## config.mk

```make
export PLATFORM = asap7
export DESIGN_NAME = game_tick_scheduler
export DESIGN_NICKNAME = d
export VERILOG_FILES = /design/src/rtl/game_tick_scheduler.sv
export SDC_FILE = /design/constraint.sdc
export NUM_CORES = 1
export LEC_CHECK = 0
export ABC_AREA = 1
export ABC_CLOCK_PERIOD_IN_PS = 340
export BUFFER_PORTS_ARGS = -buffer_cell BUFx2_ASAP7_75t_R
export CAP_MARGIN = 20
export CORE_ASPECT_RATIO = 1.75
export CORE_UTILIZATION = 65
export CORNER = BC
export DETAILED_ROUTE_END_ITERATION = 10
export GPL_TIMING_DRIVEN = 1
export PLACE_DENSITY_LB_ADDON = 0.3
export SYNTH_ARGS = -nofsm -noshare
export SYNTH_HDL_FRONTEND = slang
export SYNTH_SLANG_ARGS = --single-unit
```

## constraint.sdc

```tcl
# times in ps, capacitances in fF
create_clock -name CLOCK -period 340 [get_ports CLOCK]
set_input_delay 34 -clock CLOCK [delete_from_list [all_inputs] [get_ports CLOCK]]
set_output_delay 34 -clock CLOCK [all_outputs]
set_load 1 [all_outputs]
```

## src/rtl/game_tick_scheduler.sv

```systemverilog
`default_nettype none
// ============================================================================
// Module  : game_tick_scheduler
// Brief   : Prescaled 20 kHz / 1 kHz strobes plus a level-paced game STEP gated
//           by an IDLE/RUN/PAUSE/OVER state machine with a level handshake.
// Revision: 1.0
// ============================================================================
module game_tick_scheduler #(
    parameter int FAST_DIV  = 5000,
    parameter int KHZ_DIV   = 20,
    parameter int STEP_BASE = 400,
    parameter int STEP_DEC  = 40,
    parameter int MAX_LEVEL = 7
) (
    input  logic       CLOCK,
    input  logic       RESET,
    input  logic       START,
    input  logic       PAUSE_TOGGLE,
    input  logic       GAME_OVER,
    input  logic [2:0] LEVEL_REQ,
    input  logic       LEVEL_REQ_VALID,
    output logic       LEVEL_ACK,
    output logic [2:0] LEVEL,
    output logic       CE_20K,
    output logic       CE_1K,
    output logic       STEP,
    output logic       RUNNING,
    output logic       PAUSED,
    output logic       OVER
);

    localparam int c_FAST_W = (FAST_DIV  > 1) ? $clog2(FAST_DIV)  : 1;
    localparam int c_KHZ_W  = (KHZ_DIV   > 1) ? $clog2(KHZ_DIV)   : 1;
    localparam int c_STEP_W = (STEP_BASE > 1) ? $clog2(STEP_BASE) : 1;

    typedef enum logic [1:0] {
        ST_IDLE  = 2'd0,
        ST_RUN   = 2'd1,
        ST_PAUSE = 2'd2,
        ST_OVER  = 2'd3
    } state_t;

    state_t                r_state;
    logic [c_FAST_W-1:0]   r_fast_cnt;
    logic [c_KHZ_W-1:0]    r_khz_cnt;
    logic [c_STEP_W-1:0]   r_step_cnt;
    logic [2:0]            r_level;
    logic                  r_ack;

    logic                  w_ce_20k;
    logic                  w_ce_1k;
    logic [c_STEP_W-1:0]   w_period_m1;
    logic                  w_leave_run;
    logic                  w_step;
    logic                  w_accept;
    logic [2:0]            w_req_clamped;

    assign w_ce_20k      = (r_fast_cnt == c_FAST_W'(FAST_DIV - 1));
    assign w_ce_1k       = w_ce_20k && (r_khz_cnt == c_KHZ_W'(KHZ_DIV - 1));
    assign w_period_m1   = c_STEP_W'(STEP_BASE - 1 - int'(r_level) * STEP_DEC);
    // A step that coincides with leaving RUN is swallowed, never emitted.
    assign w_leave_run   = (r_state == ST_RUN) && (GAME_OVER || PAUSE_TOGGLE);
    assign w_step        = (r_state == ST_RUN) && w_ce_1k &&
                           (r_step_cnt == w_period_m1) && !w_leave_run;
    // Blocking acceptance during the ACK cycle avoids double-accepting a requester.
    assign w_accept      = LEVEL_REQ_VALID && !r_ack &&
                           ((r_state != ST_RUN) || w_step);
    assign w_req_clamped = (LEVEL_REQ > 3'(MAX_LEVEL)) ? 3'(MAX_LEVEL) : LEVEL_REQ;

    always_ff @(posedge CLOCK or posedge RESET) begin
        if (RESET) begin
            r_state    <= ST_IDLE;
            r_fast_cnt <= '0;
            r_khz_cnt  <= '0;
            r_step_cnt <= '0;
            r_level    <= '0;
            r_ack      <= 1'b0;
        end else begin
            if (w_ce_20k) begin
                r_fast_cnt <= '0;
                if (r_khz_cnt == c_KHZ_W'(KHZ_DIV - 1)) begin
                    r_khz_cnt <= '0;
                end else begin
                    r_khz_cnt <= r_khz_cnt + c_KHZ_W'(1);
                end
            end else begin
                r_fast_cnt <= r_fast_cnt + c_FAST_W'(1);
            end

            case (r_state)
                ST_IDLE: begin
                    if (START) begin
                        r_state    <= ST_RUN;
                        r_step_cnt <= '0;
                    end
                end
                ST_RUN: begin
                    if (GAME_OVER) begin
                        r_state <= ST_OVER;
                    end else if (PAUSE_TOGGLE) begin
                        r_state <= ST_PAUSE;
                    end else if (w_ce_1k) begin
                        r_step_cnt <= w_step ? '0 : r_step_cnt + c_STEP_W'(1);
                    end
                end
                ST_PAUSE: begin
                    if (GAME_OVER) begin
                        r_state <= ST_OVER;
                    end else if (PAUSE_TOGGLE) begin
                        r_state <= ST_RUN;
                    end
                end
                ST_OVER: begin
                    if (!GAME_OVER && START) begin
                        r_state    <= ST_RUN;
                        r_step_cnt <= '0;
                    end
                end
                default: r_state <= ST_IDLE;
            endcase

            r_ack <= w_accept;
            if (w_accept) begin
                r_level <= w_req_clamped;
            end
        end
    end

    assign LEVEL_ACK = r_ack;
    assign LEVEL     = r_level;
    assign CE_20K    = w_ce_20k;
    assign CE_1K     = w_ce_1k;
    assign STEP      = w_step;
    assign RUNNING   = (r_state == ST_RUN);
    assign PAUSED    = (r_state == ST_PAUSE);
    assign OVER      = (r_state == ST_OVER);

endmodule
`default_nettype wire

```

# Word-level counts from Yosys, hierarchy flattened
# Cells that the tools add are included.
# Widths: inputs -> output; s select.
# op_classes
n_mul	1
add_sub_neg	4
reduce_logical	17
n_eq_ne	14
muxes	16
# op_table
operator	n
$mux 9	6
$pmux 9 s3	1
$add 13x1->13 const B	1
$eq 13x13->1 const B	1
$mux 13	1
$mux 2	6
$add 9x1->9 const B	1
$eq 9x9->1	1
$sub 9x9->9 const A	1
$logic_and 1x1->1	8
$pmux 2 s4	1
$mul 3x3->6 const B	1
$ne 2x1->1 const B	3
$ne 2x2->1 const B	3
$ne 3x3->1 const B	2
$reduce_and 6->1	1
$add 5x1->5 const B	1
$eq 5x5->1 const B	1
$mux 5	1
$eq 2x2->1 const B	2
$reduce_and 4->1	1
$logic_not 1->1	3
$reduce_bool 3->1	1
$eq 2x1->1 const B	1
2 further kinds	3
# totals
input_bits	9
word_cells	58
regBits	33
out_inout_bits	10

# Longest topological paths before layout
# Gate-level depths: netlist of run 1.
# depth
depth_word	10
mapped_depth	10

# Worst setup path after synthesis of run 1
# No wires, ideal clock.
# synth_path
path_kind	reg-to-reg
start	reg r_state[1]
end	reg r_level[1] (netlist: LEVEL[1])
arrival_ps	189.8
synth_period_minus_slack_ps	204.8
stages_incl_launch_ff	11
slack_ps	135.2
path_buffers	1
path_cell_list	DFFASRHQNx1 > INVx4 > NOR2x2 > NAND2x1 > NOR2x1 > NAND3x1 > NOR3x1 > AOI21x1 > BUFx3 > OAI21x1 > NAND2x1
# synth_between
elab_chain_len	6
word_cells_on_any_way	9
classes_between	eq/ne (2); reduce/logical (7)
# synth_rtl
element	line	rtl
from (decl)	43	state_t r_state;
from (signal assigned)	72	r_state <= ST_IDLE;
from (signal assigned)	93	r_state <= ST_RUN;
from (signal assigned)	99	r_state <= ST_OVER;
$eq 2x1->1 (*)	--	
named net RUNNING	27	output logic RUNNING,
$logic_and 1x1->1, on equally long branches	63, 62	
$logic_and 1x1->1 / $logic_not 1->1 (equally long branches)	63, 64	
$logic_and 1x1->1 (*)	64	(r_step_cnt == w_period_m1) && !w_leave_run;
$logic_or 1x1->1 (*)	67	((r_state != ST_RUN) || w_step);
$logic_and 1x1->1 (*)	66	assign w_accept = LEVEL_REQ_VALID && !r_ack &&
to (signal assigned)	124	r_level <= w_req_clamped;
to (decl)	47	logic [2:0] r_level;
# The timed path passes the listed nets; every way through them passes the cells marked *.
# A chain may end at the register's enable or synchronous reset.

# Worst setup path after layout of run 1
# layout_path
start	reg r_level[0] (netlist: LEVEL[0])
end	out STEP
# layout_between
elab_chain_len	5
# layout_rtl
element	line	rtl
$mul 3x3->6	60	assign w_period_m1 = c_STEP_W'(STEP_BASE - 1 - int'(r_level) * STEP_DEC);
$sub 9x9->9	60	
$eq 9x9->1	64	
$logic_and 1x1->1	63	assign w_step = (r_state == ST_RUN) && w_ce_1k &&
$logic_and 1x1->1	64	
to (decl)	26	output logic STEP,
# No other way between the ends.

==> out/metrics.cfg, run 1 <==
[worst_hold_path]
hp-start = LEVEL_REQ[2]
min_delay_worst_endpoint = LEVEL[2]$_DFFE_PP0P_
worst_hold_path.num_cells = 3
hp-class = primary input to flip-flop

[pwr]
vdd_drop_max_v = 0.00659
power_density_nw_per_um2 = 15400
report.power.total_uw = 599
power.leakage_nw = 19.2

[global_route]
overflow_left_after_global_routing = 0
grt_pass1_vias = 2139
grt_pass1_wl_um = 882
groute.usage.overall = 0.0783
grt_start_max_net_pins = 34

[sta]
worstMarginPinSlew_ps = 204
worst_slew_margin_rel = 0.363
highest_clock_rate_ghz = 3.65
hold_viol = 0
timing_max_transition_violations_final = 0
fin_ws_ps = 66.1
setup_repair_after_global_routing_missed_its_margin = no
crit_share_post_route = 0.806
finalSetupViolCount = 0
final.setup.tns_ps = 0
final_skew_ps = 3.33
finalWorstPathRequiredPeriod_ps = 274

[layout]
post_layout_nonfiller_instances = 365
area.sequential_um2 = 12.5
layout.filler_cells = 260
fraction_of_final_layout_cells_sized_beyond_drive_strength_1 = 0.271
final_nets = 303
area.growth.synth_to_final_pct = 15.0
multiInputGateArea_um2 = 18.9
diodes = 0

[worst_setup_path]
ff2ff_setup_slack_ps = 95
critical-path-max-stage-delay_ps = 72
worstSetupEndpointType = output pin
cp_data_arrival_time_ps = 240
timing.critical_path.cells = XOR2x1 -> XOR2x2 -> NAND2x1 -> NAND2x1 -> OR5x1 -> NOR2x1 -> BUFx2
path_max_fanout = 8
worstRegToRegCells = 8
crit_type = flip-flop to output pin
worst-endpoint-required_ps = 306
cp-start-kind = flip-flop
cpMostUsedCell = NAND2x1_ASAP7_75t_R
cpMaxStageDelayCell = DFFASRHQNx1_ASAP7_75t_R
critical_path.reg2reg.endpoint = r_step_cnt[7]$_DFFE_PP0P_
regToRegStartpoint = LEVEL[0]$_DFFE_PP0P_

[detailed_routing]
m3RoutedLength_um = 321
vias_per_cell = 5.70
drtPass1Iterations = 3
m4_length_um = 20
post_route_ant_nets = 0
totalWireLength_um = 519
drt_drc_violations_left = 0
initialDrtViolationCount = 35
wl_per_cell_um = 1.42
routedLengthm2_um = 154
total_via_count_in_the_routed_design = 2081

[clock_network]
clock_sinks = 33
cts_tree = done
clk_latency_worst_skew_pair_ps = 38
cts_hold_buf = 0
post-cts-setup-buffer-count = 0
cts_resized = 0
ctsLongestPathBuffers = 2
ctsHtreeMaxLevel = 2
clk_pin_slew_worst_paths_ps = 22
tritoncts.num_buffers = 5
clk_root_buffer_cell = BUFx2_ASAP7_75t_R

[die]
fp.dieH_um = 11.5
io-pin-count = 19
die-area_um2 = 86.0
placement_rows = 35
starting_utilization_of_the_core_area = 0.663
design.core.area_um2 = 51.0
fp.dieW_um = 7.45

[synth]
synth-xor-area-share = 0.105
ys_types = 35
synth-seq-cells = 33
ys_dominant_reg_cell = DFFASRHQNx1_ASAP7_75t_R
post_synth_fa_ha_maj_area_fraction = 0.00776
ys_seq_area_frac = 0.370
mappedNetlistArea_um2 = 33.8
synth.yosys.warnings = 1
synth-async-reset-ratio = 1.00
synth_simple_gate_area_share = 0.331
syn-mean-instance-area_um2 = 0.140
synth_compound_gate_area_share = 0.114
postSynthCellCount = 242
main_combinational_cell_family_by_area_after_synthesis = simple AND/OR/NAND/NOR gates

[placement]
io_buffers = 18
dpl.cell_count = 357
hpwl_um = 415
gp_routability_congestion = 0.539
dpl_worst_slack_ps = 101

[run_status]
result_of_the_run = finished clean

[flow_run]
max-cap-violations = 0

-- worst max-delay path by stage --
stage / to / startpoint / slack (ps)
after floorplan: LEVEL[1]$_DFFE_PP0P_ / r_state[1]$_DFFE_PP0P_ / 135
after global placement: LEVEL[1]$_DFFE_PP0P_ / LEVEL[0]$_DFFE_PP0P_ / 105
final: STEP / LEVEL[0]$_DFFE_PP0P_ / 66
after detailed placement: LEVEL[1]$_DFFE_PP0P_ / LEVEL[0]$_DFFE_PP0P_ / 101
after global routing: STEP / LEVEL[0]$_DFFE_PP0P_ / 59
after CTS: STEP / LEVEL[0]$_DFFE_PP0P_ / 67
-- area by class of cell --
type                    count  area share
clock buffers               8      0.0232
inverters                  36      0.0472
multi-input cells         167       0.485
flip-flops and latches     33       0.322
well taps                  70      0.0525
tie cells                  33      0.0371
repair buffers             18      0.0337
-- sequential cells by signal (all words and copies together) (netlist names) --
| register | cells |
|---|---|
| LEVEL | 3 |
| LEVEL_ACK | 1 |
| r_fast_cnt | 13 |
| r_khz_cnt | 5 |
| r_state | 2 |
| r_step_cnt | 9 |
-- cells in the final DEF, fill, tap and decap left out, drive strengths merged --
master      n
AND3        4
OR2         2
MAJ         2
TIEHI      33
AO21        7
NOR3        3
XOR2       20
OAI21      12
BUF        26
AND2        6
DFFASRHQN  33
AND4        1
INV        36
OR4         2
OAI22       1
XNOR2       2
AOI21      11
OR3         2
NAND3      11
OA21        4
NOR2       32
OR5         2
NAND2      43
-- power by group --
| part | leakage, nW | internal (mW) | switching, mW | total, mW |
|---|---|---|---|---|
| sequential | 3.51 | 0.129 | 0.0400 | 0.169 |
| clock | 0.718 | 0.0630 | 0.0497 | 0.113 |
| combinational | 15.0 | 0.131 | 0.187 | 0.318 |
-- cells in the mapped netlist (all sizes together), types with 5 or more instances --
master	instances	share of area
AOI21	11	0.038
AO21	7	0.019
NOR2	32	0.095
OAI21	12	0.041
NAND2	43	0.11
AND2	6	0.016
BUF	5	0.017
XOR2	20	0.095
INV	36	0.054
DFFASRHQN	33	0.37
NAND3	11	0.052
-- metal layers --
layer	up-vias	GRT usage	part of all wire
M5	0	0.0323	0.042
M6	0	0	0
M2	1152	0.128	0.30
M3	83	0.198	0.62
M7	-	0	0
M4	25	0.0141	0.039
M1	821	-	-
-- kinds of logic (layout without fill, tap and decap cells) --
logic type | after synthesis | in the layout
AND/OR/NAND/NOR | 108 | 108
flip-flops | 33 | 33
buffers and inverters | 41 | 62
XOR/XNOR | 22 | 22
AO/OA/AOI/OAI | 35 | 35
other | 1 | 33
adder cells (fa/ha/maj) | 2 | 2
-- per-stage QoR --
stage               hold slack (ps)  utilization  cell area, um^2
finish                         10.4        0.762             38.9
global route                   8.90        0.762             38.9
detailed placement             37.4        0.745             38.0
global placement               36.7        0.745             38.0
floorplan                      35.0            -             35.2
CTS                            9.81        0.762             38.9
-- worst max-delay path, delay by kind of cell, from the launching register on --
kind | cells | cell delay, ps
xor gates and xnor gates | 2 | 56
buffers and inverters | 1 | 14
and+or+nand+nor | 4 | 58
DFF | 1 | 72
(Power assumes the default switching activity.)
==> run 2: changes to the inputs <==
ABC_CLOCK_PERIOD_IN_PS = 260   (was 340)
CORE_UTILIZATION = 60   (was 65)
clock period = 260 ps   (was 340 ps; I/O delays follow)
==> out/metrics.cfg, run 2 (synthesis gave the netlist of run 1 again) <==
[run_status]
result_of_the_run = finished clean

[worst_setup_path]
critical-path-max-stage-delay_ps = 60  ; -12 ps
worst-endpoint-required_ps = 234  ; -72 ps
critical_path.reg2reg.endpoint = LEVEL[2]$_DFFE_PP0P_
worstRegToRegCells = 9  ; +1
worst-path-buf-inv = 3  ; +2
cp_data_arrival_time_ps = 225  ; -15 ps
cp-start-kind = flip-flop
cpMostUsedCell = NOR2x2_ASAP7_75t_R
regToRegStartpoint = r_state[1]$_DFFE_PP0P_
cpMaxStageDelayCell = DFFASRHQNx1_ASAP7_75t_R
ff2ff_setup_slack_ps = 25  ; -70 ps
path_max_fanout = 8  ; unchanged
worstSetupEndpointType = output pin
cp_top_family = simple AND/OR/NAND/NOR gates
timing.critical_path.cells = INVx4 -> NOR2x2 -> INVx6 -> NOR2x2 -> NAND2x1 -> OR5x1 -> NOR2x1 -> BUFx2
crit_type = flip-flop to output pin

[die]
fp.dieH_um = 11.9  ; +3.4%
starting_utilization_of_the_core_area = 0.619  ; -0.0432
die-area_um2 = 91.6  ; +6.5%
fp.dieW_um = 7.67  ; +3.0%
design.core.area_um2 = 54.6  ; +7.0%
placement_rows = 36  ; +2.9%
io-pin-count = 19  ; unchanged

[pwr]
power_switching_share = 0.455  ; -0.00566
share_comb_of_total_power = 0.546  ; +0.016
p_sw_uw = 362  ; +31%
power.share.sequential = 0.265  ; -0.017
clkPwrFrac = 0.189  ; about the same
power_density_nw_per_um2 = 20200  ; +31%
vdd_drop_max_v = 0.00948  ; +44%
cellInternalPower_uw = 433  ; +34%
power.leakage_nw = 19.5  ; +1.6%

[global_route]
overflow_left_after_global_routing = 0  ; unchanged
groute.usage.overall = 0.0733  ; -0.00507
grt_pass1_wl_um = 870  ; -1.4%
grt_start_max_net_pins = 19  ; -44%
grt_pass1_vias = 2121  ; -0.84%

[layout]
area.growth.synth_to_final_pct = 16.3
diodes = 0  ; unchanged
fraction_of_final_layout_cells_sized_beyond_drive_strength_1 = 0.281  ; +0.00975
layout.cells.most_common_list = NAND2x1_ASAP7_75t_R (42), DFFASRHQNx1_ASAP7_75t_R (33), TIEHIx1_ASAP7_75t_R (33), INVx1_ASAP7_75t_R (28), NOR2x1_ASAP7_75t_R (25)
final_nets = 307  ; +1.3%
largest_register_ff_count = 13  ; unchanged
reg.largest.list = r_fast_cnt (13), r_step_cnt (9), r_khz_cnt (5)
max_flop_register = r_fast_cnt
post_layout_nonfiller_instances = 371  ; +1.6%
mostFrequentLayoutCell = NAND2x1_ASAP7_75t_R
utilization = 0.721  ; -0.0417
postLayoutCellArea_um2 = 39.3  ; +1.1%

[worst_hold_path]
min_delay_worst_endpoint = LEVEL[1]$_DFFE_PP0P_
worst_hold_path.num_cells = 3  ; unchanged
hp-start = LEVEL_REQ[1]
hp-class = primary input to flip-flop

[placement]
dpl.cell_count = 362  ; +1.4%
post_place_cell_area_um2 = 38.3  ; +0.84%
io_buffers = 18  ; unchanged
gp_routability_congestion = 0.530  ; -1.7%
hpwl_um = 433  ; +4.2%

[sta]
hold_viol = 0  ; unchanged
worst_hold_slack_ps = 2.22  ; -8.18 ps
worstMarginPinSlew_ps = 97.0  ; -107 ps
timing_max_transition_violations_final = 0  ; unchanged
worst_slew_margin_rel = 0.697  ; +0.334
final_skew_ps = 3.17  ; -0.167 ps
highest_clock_rate_ghz = 3.98
setup_repair_after_global_routing_missed_its_margin = no
finalWorstPathRequiredPeriod_ps = 251
final.setup.tns_ps = 0  ; unchanged
finalSetupViolCount = 0  ; unchanged
crit_share_post_route = 0.966

[flow_run]
max-cap-violations = 0  ; unchanged

[detailed_routing]
drtPass1Iterations = 2  ; -1
vias_per_cell = 5.49  ; -3.7%
total_via_count_in_the_routed_design = 2038  ; -2.1%
wl_per_cell_um = 1.38  ; -3.1%
initialDrtViolationCount = 15  ; -57%
drt_drc_violations_left = 0  ; unchanged
totalWireLength_um = 511  ; -1.5%
post_route_ant_nets = 0  ; unchanged

[clock_network]
clk_root_buffer_cell = BUFx2_ASAP7_75t_R
clk_latency_worst_skew_pair_ps = 37  ; about the same
tritoncts.num_buffers = 5  ; unchanged
ctsLongestPathBuffers = 2  ; unchanged
cts_resized = 0  ; unchanged
cts_hold_buf = 0  ; unchanged
post-cts-setup-buffer-count = 0  ; unchanged
ctsHtreeMaxLevel = 2  ; unchanged
cts_tree = done
clk_pin_slew_worst_paths_ps = 23  ; about the same
clock_sinks = 33  ; unchanged

-- run 2: cell count changes in the layout (fill, tap and decap cells not counted) --
| cell | before | now |
|---|---|---|
| BUFx3_ASAP7_75t_R | 0 | 3 |
| BUFx8_ASAP7_75t_R | 0 | 2 |
| BUFx12_ASAP7_75t_R | 2 | 1 |
-- run 2: power groups by stage --
stage	Sequential, mW	Clock, mW	Combinational [mW]
floorplan	0.197	0	0.413
global placement	0.214	0	0.429
detailed placement	0.215	0	0.434
CTS	0.211	0.152	0.435
global route	0.213	0.158	0.451
finish	0.211	0.150	0.434
-- run 2: per-layer routing --
layer | GRT usage | up-vias | routed length (um)
M7 | 0 | - | 0
M6 | 0 | 0 | 0
M5 | 0.0342 | 0 | 26
M4 | 0.0136 | 23 | 18
M3 | 0.183 | 49 | 315
M2 | 0.118 | 1137 | 150
M1 | - | 829 | -
-- run 2: how the worst max path moves through the flow --
stage,startpoint,endpoint,slack (ps),cells after the start
finish,r_state[1]$_DFFE_PP0P_,STEP,9,8
global route,r_state[1]$_DFFE_PP0P_,STEP,3,8
CTS,r_state[1]$_DFFE_PP0P_,STEP,9,8
floorplan,r_state[1]$_DFFE_PP0P_,LEVEL[1]$_DFFE_PP0P_,55,10
global placement,r_state[1]$_DFFE_PP0P_,LEVEL[1]$_DFFE_PP0P_,34,9
detailed placement,r_state[1]$_DFFE_PP0P_,LEVEL[2]$_DFFE_PP0P_,30,9
-- run 2: per-stage QoR --
stage / total power, mW / setup WS [ps]
floorplan: 0.610 / 55.2
finish: 0.795 / 8.93
detailed placement: 0.649 / 30.3
global placement: 0.644 / 34.3
CTS: 0.797 / 8.78
global route: 0.822 / 2.58
-- run 2: tightest hold or removal path: stages --
cell and delay [ps]:
BUFx2_ASAP7_75t_R 11, NAND3x1_ASAP7_75t_R 10, NAND2x1_ASAP7_75t_R 6
-- run 2: cell type report --
type / instances / area, um^2
fill: 301 / 15.3
tie: 33 / 1.44
timing repair buffer: 22 / 1.65
clock buffer: 8 / 0.948
inverter: 36 / 1.84
multi-input combinational: 167 / 18.9
tap: 72 / 2.10
sequential: 33 / 12.5
==> run 3: changes to the inputs <==
ABC_CLOCK_PERIOD_IN_PS = 305   (was 260)
CORE_UTILIZATION = 65   (was 60)
clock period = 305 ps   (was 260 ps; I/O delays follow)
==> out/metrics.cfg, run 3 (synthesis gave the netlist of run 1 again) <==
[layout]
reg.largest.list = r_fast_cnt (13), r_step_cnt (9), r_khz_cnt (5)
mostFrequentLayoutCell = NAND2x1_ASAP7_75t_R
utilization = 0.762  ; +0.0417
max_flop_register = r_fast_cnt
diodes = 0  ; unchanged
layout.cells.most_common_list = NAND2x1_ASAP7_75t_R (42), DFFASRHQNx1_ASAP7_75t_R (33), TIEHIx1_ASAP7_75t_R (33), INVx1_ASAP7_75t_R (28), NOR2x1_ASAP7_75t_R (25)
final_nets = 303  ; -1.3%
area.growth.synth_to_final_pct = 15.0
largest_register_ff_count = 13  ; unchanged
fraction_of_final_layout_cells_sized_beyond_drive_strength_1 = 0.271  ; -0.00975

[clock_network]
tritoncts.num_buffers = 5  ; unchanged
clk_pin_slew_worst_paths_ps = 24  ; about the same
clk_latency_worst_skew_pair_ps = 37  ; about the same
cts_hold_buf = 0  ; unchanged
ctsLongestPathBuffers = 2  ; unchanged
ctsHtreeMaxLevel = 2  ; unchanged
cts_tree = done
post-cts-setup-buffer-count = 0  ; unchanged
clk_root_buffer_cell = BUFx2_ASAP7_75t_R
cts_resized = 0  ; unchanged
clock_sinks = 33  ; unchanged

[die]
starting_utilization_of_the_core_area = 0.663  ; +0.0432
placement_rows = 35  ; -2.8%
io-pin-count = 19  ; unchanged
design.core.area_um2 = 51.0  ; -6.5%
die-area_um2 = 86.0  ; -6.1%
fp.dieW_um = 7.45  ; -2.9%
fp.dieH_um = 11.5  ; -3.3%

[worst_setup_path]
cp-start-kind = flip-flop
ff2ff_setup_slack_ps = 63  ; +38 ps
cpMostUsedCell = NAND2x1_ASAP7_75t_R
worstSetupEndpointType = output pin
cpMaxStageDelayCell = DFFASRHQNx1_ASAP7_75t_R
worstRegToRegCells = 8  ; -1
regToRegStartpoint = LEVEL[0]$_DFFE_PP0P_
cp_data_arrival_time_ps = 238  ; +13 ps
critical-path-max-stage-delay_ps = 72  ; +12 ps
path_max_fanout = 8  ; unchanged
crit_type = flip-flop to output pin
worst-endpoint-required_ps = 275  ; +41 ps
timing.critical_path.cells = XOR2x1 -> XOR2x2 -> NAND2x1 -> NAND2x1 -> OR5x1 -> NOR2x1 -> BUFx2
critical_path.reg2reg.endpoint = r_step_cnt[7]$_DFFE_PP0P_

[pwr]
power_density_nw_per_um2 = 17100  ; -15%
vdd_drop_max_v = 0.00735  ; -23%
power.leakage_nw = 19.2  ; -1.5%
report.power.total_uw = 666  ; -16%

[detailed_routing]
vias_per_cell = 5.61  ; +2.0%
wl_per_cell_um = 1.41  ; +2.0%
total_via_count_in_the_routed_design = 2046  ; +0.39%
drt_drc_violations_left = 0  ; unchanged
totalWireLength_um = 513  ; +0.39%
drtPass1Iterations = 2  ; unchanged
post_route_ant_nets = 0  ; unchanged
initialDrtViolationCount = 18  ; +3

[sta]
timing_max_transition_violations_final = 0  ; unchanged
setup_repair_after_global_routing_missed_its_margin = no
finalSetupViolCount = 0  ; unchanged
crit_share_post_route = 0.882
final.setup.tns_ps = 0  ; unchanged
worstMarginPinSlew_ps = 203  ; +106 ps
final_skew_ps = 3.34  ; +0.173 ps
fin_ws_ps = 36.0  ; +27.1 ps
highest_clock_rate_ghz = 3.72
worst_slew_margin_rel = 0.367  ; -0.330
finalWorstPathRequiredPeriod_ps = 269
hold_viol = 0  ; unchanged

[worst_hold_path]
hp-class = primary input to flip-flop
worst_hold_path.num_cells = 3  ; unchanged
hp-start = LEVEL_REQ[1]
min_delay_worst_endpoint = LEVEL[1]$_DFFE_PP0P_

[global_route]
grt_pass1_wl_um = 876  ; +0.69%
overflow_left_after_global_routing = 0  ; unchanged
grt_pass1_vias = 2119  ; -0.094%
groute.usage.overall = 0.0774  ; +0.00416
grt_start_max_net_pins = 34  ; +15

[placement]
hpwl_um = 422  ; -2.6%
dpl_worst_slack_ps = 67.5  ; +37.2 ps
io_buffers = 18  ; unchanged
gp_routability_congestion = 0.539  ; +1.7%

[flow_run]
max-cap-violations = 0  ; unchanged

[run_status]
result_of_the_run = finished clean

-- run 3: cell types whose count changed in the layout (fill, tap and decap cells not counted) --
cell and delta:
BUFx3_ASAP7_75t_R -3, BUFx8_ASAP7_75t_R -2, BUFx12_ASAP7_75t_R +1
-- run 3: worst max path at each step --
stage	startpoint	endpoint	depth (start not counted)
after floorplan	r_state[1]$_DFFE_PP0P_	LEVEL[1]$_DFFE_PP0P_	10
after global placement	LEVEL[0]$_DFFE_PP0P_	LEVEL[1]$_DFFE_PP0P_	8
after detailed placement	LEVEL[0]$_DFFE_PP0P_	LEVEL[0]$_DFFE_PP0P_	8
after CTS	LEVEL[0]$_DFFE_PP0P_	STEP	7
after global routing	LEVEL[0]$_DFFE_PP0P_	STEP	7
final	LEVEL[0]$_DFFE_PP0P_	STEP	7
-- run 3: layout make-up --
class                   instances  area, um^2
multi-input cells             167        18.9
flip-flops and latches         33        12.5
fillers                       284        12.1
well taps                      70        2.04
inverters                      36        1.84
tie cells                      33        1.44
repair buffers                 18        1.31
clock buffers                   8       0.904
-- run 3: worst max-delay path, delay by kind of cell, from the launching register on --
kind / cells / cell delay (ps)
xor gates and xnor gates: 2 / 55
buffers and inverters: 1 / 14
DFF: 1 / 72
and+or+nand+nor: 4 / 58
-- run 3: routing by layer --
layer	global-route usage	up-vias	routed length, um
M2	0.125	1146	152
M7	0	-	0
M3	0.200	57	324
M6	0	0	0
M1	-	821	-
M4	0.0132	22	14
M5	0.0286	0	21
-- run 3: metrics by stage --
step	area, um^2	cells	hold WS (ps)
final	38.9	365	5.53
after global routing	38.9	365	5.56
after CTS	38.9	365	6.09
after detailed placement	38.0	357	37.4
after global placement	38.0	357	36.7
after floorplan	35.2	274	34.1
-- run 3: report_power, final --
group | internal (mW) | switching [mW] | leakage (nW) | total, mW
clock | 0.0703 | 0.0554 | 0.718 | 0.126
sequential | 0.144 | 0.0446 | 3.51 | 0.189
combinational | 0.146 | 0.206 | 15.0 | 0.352
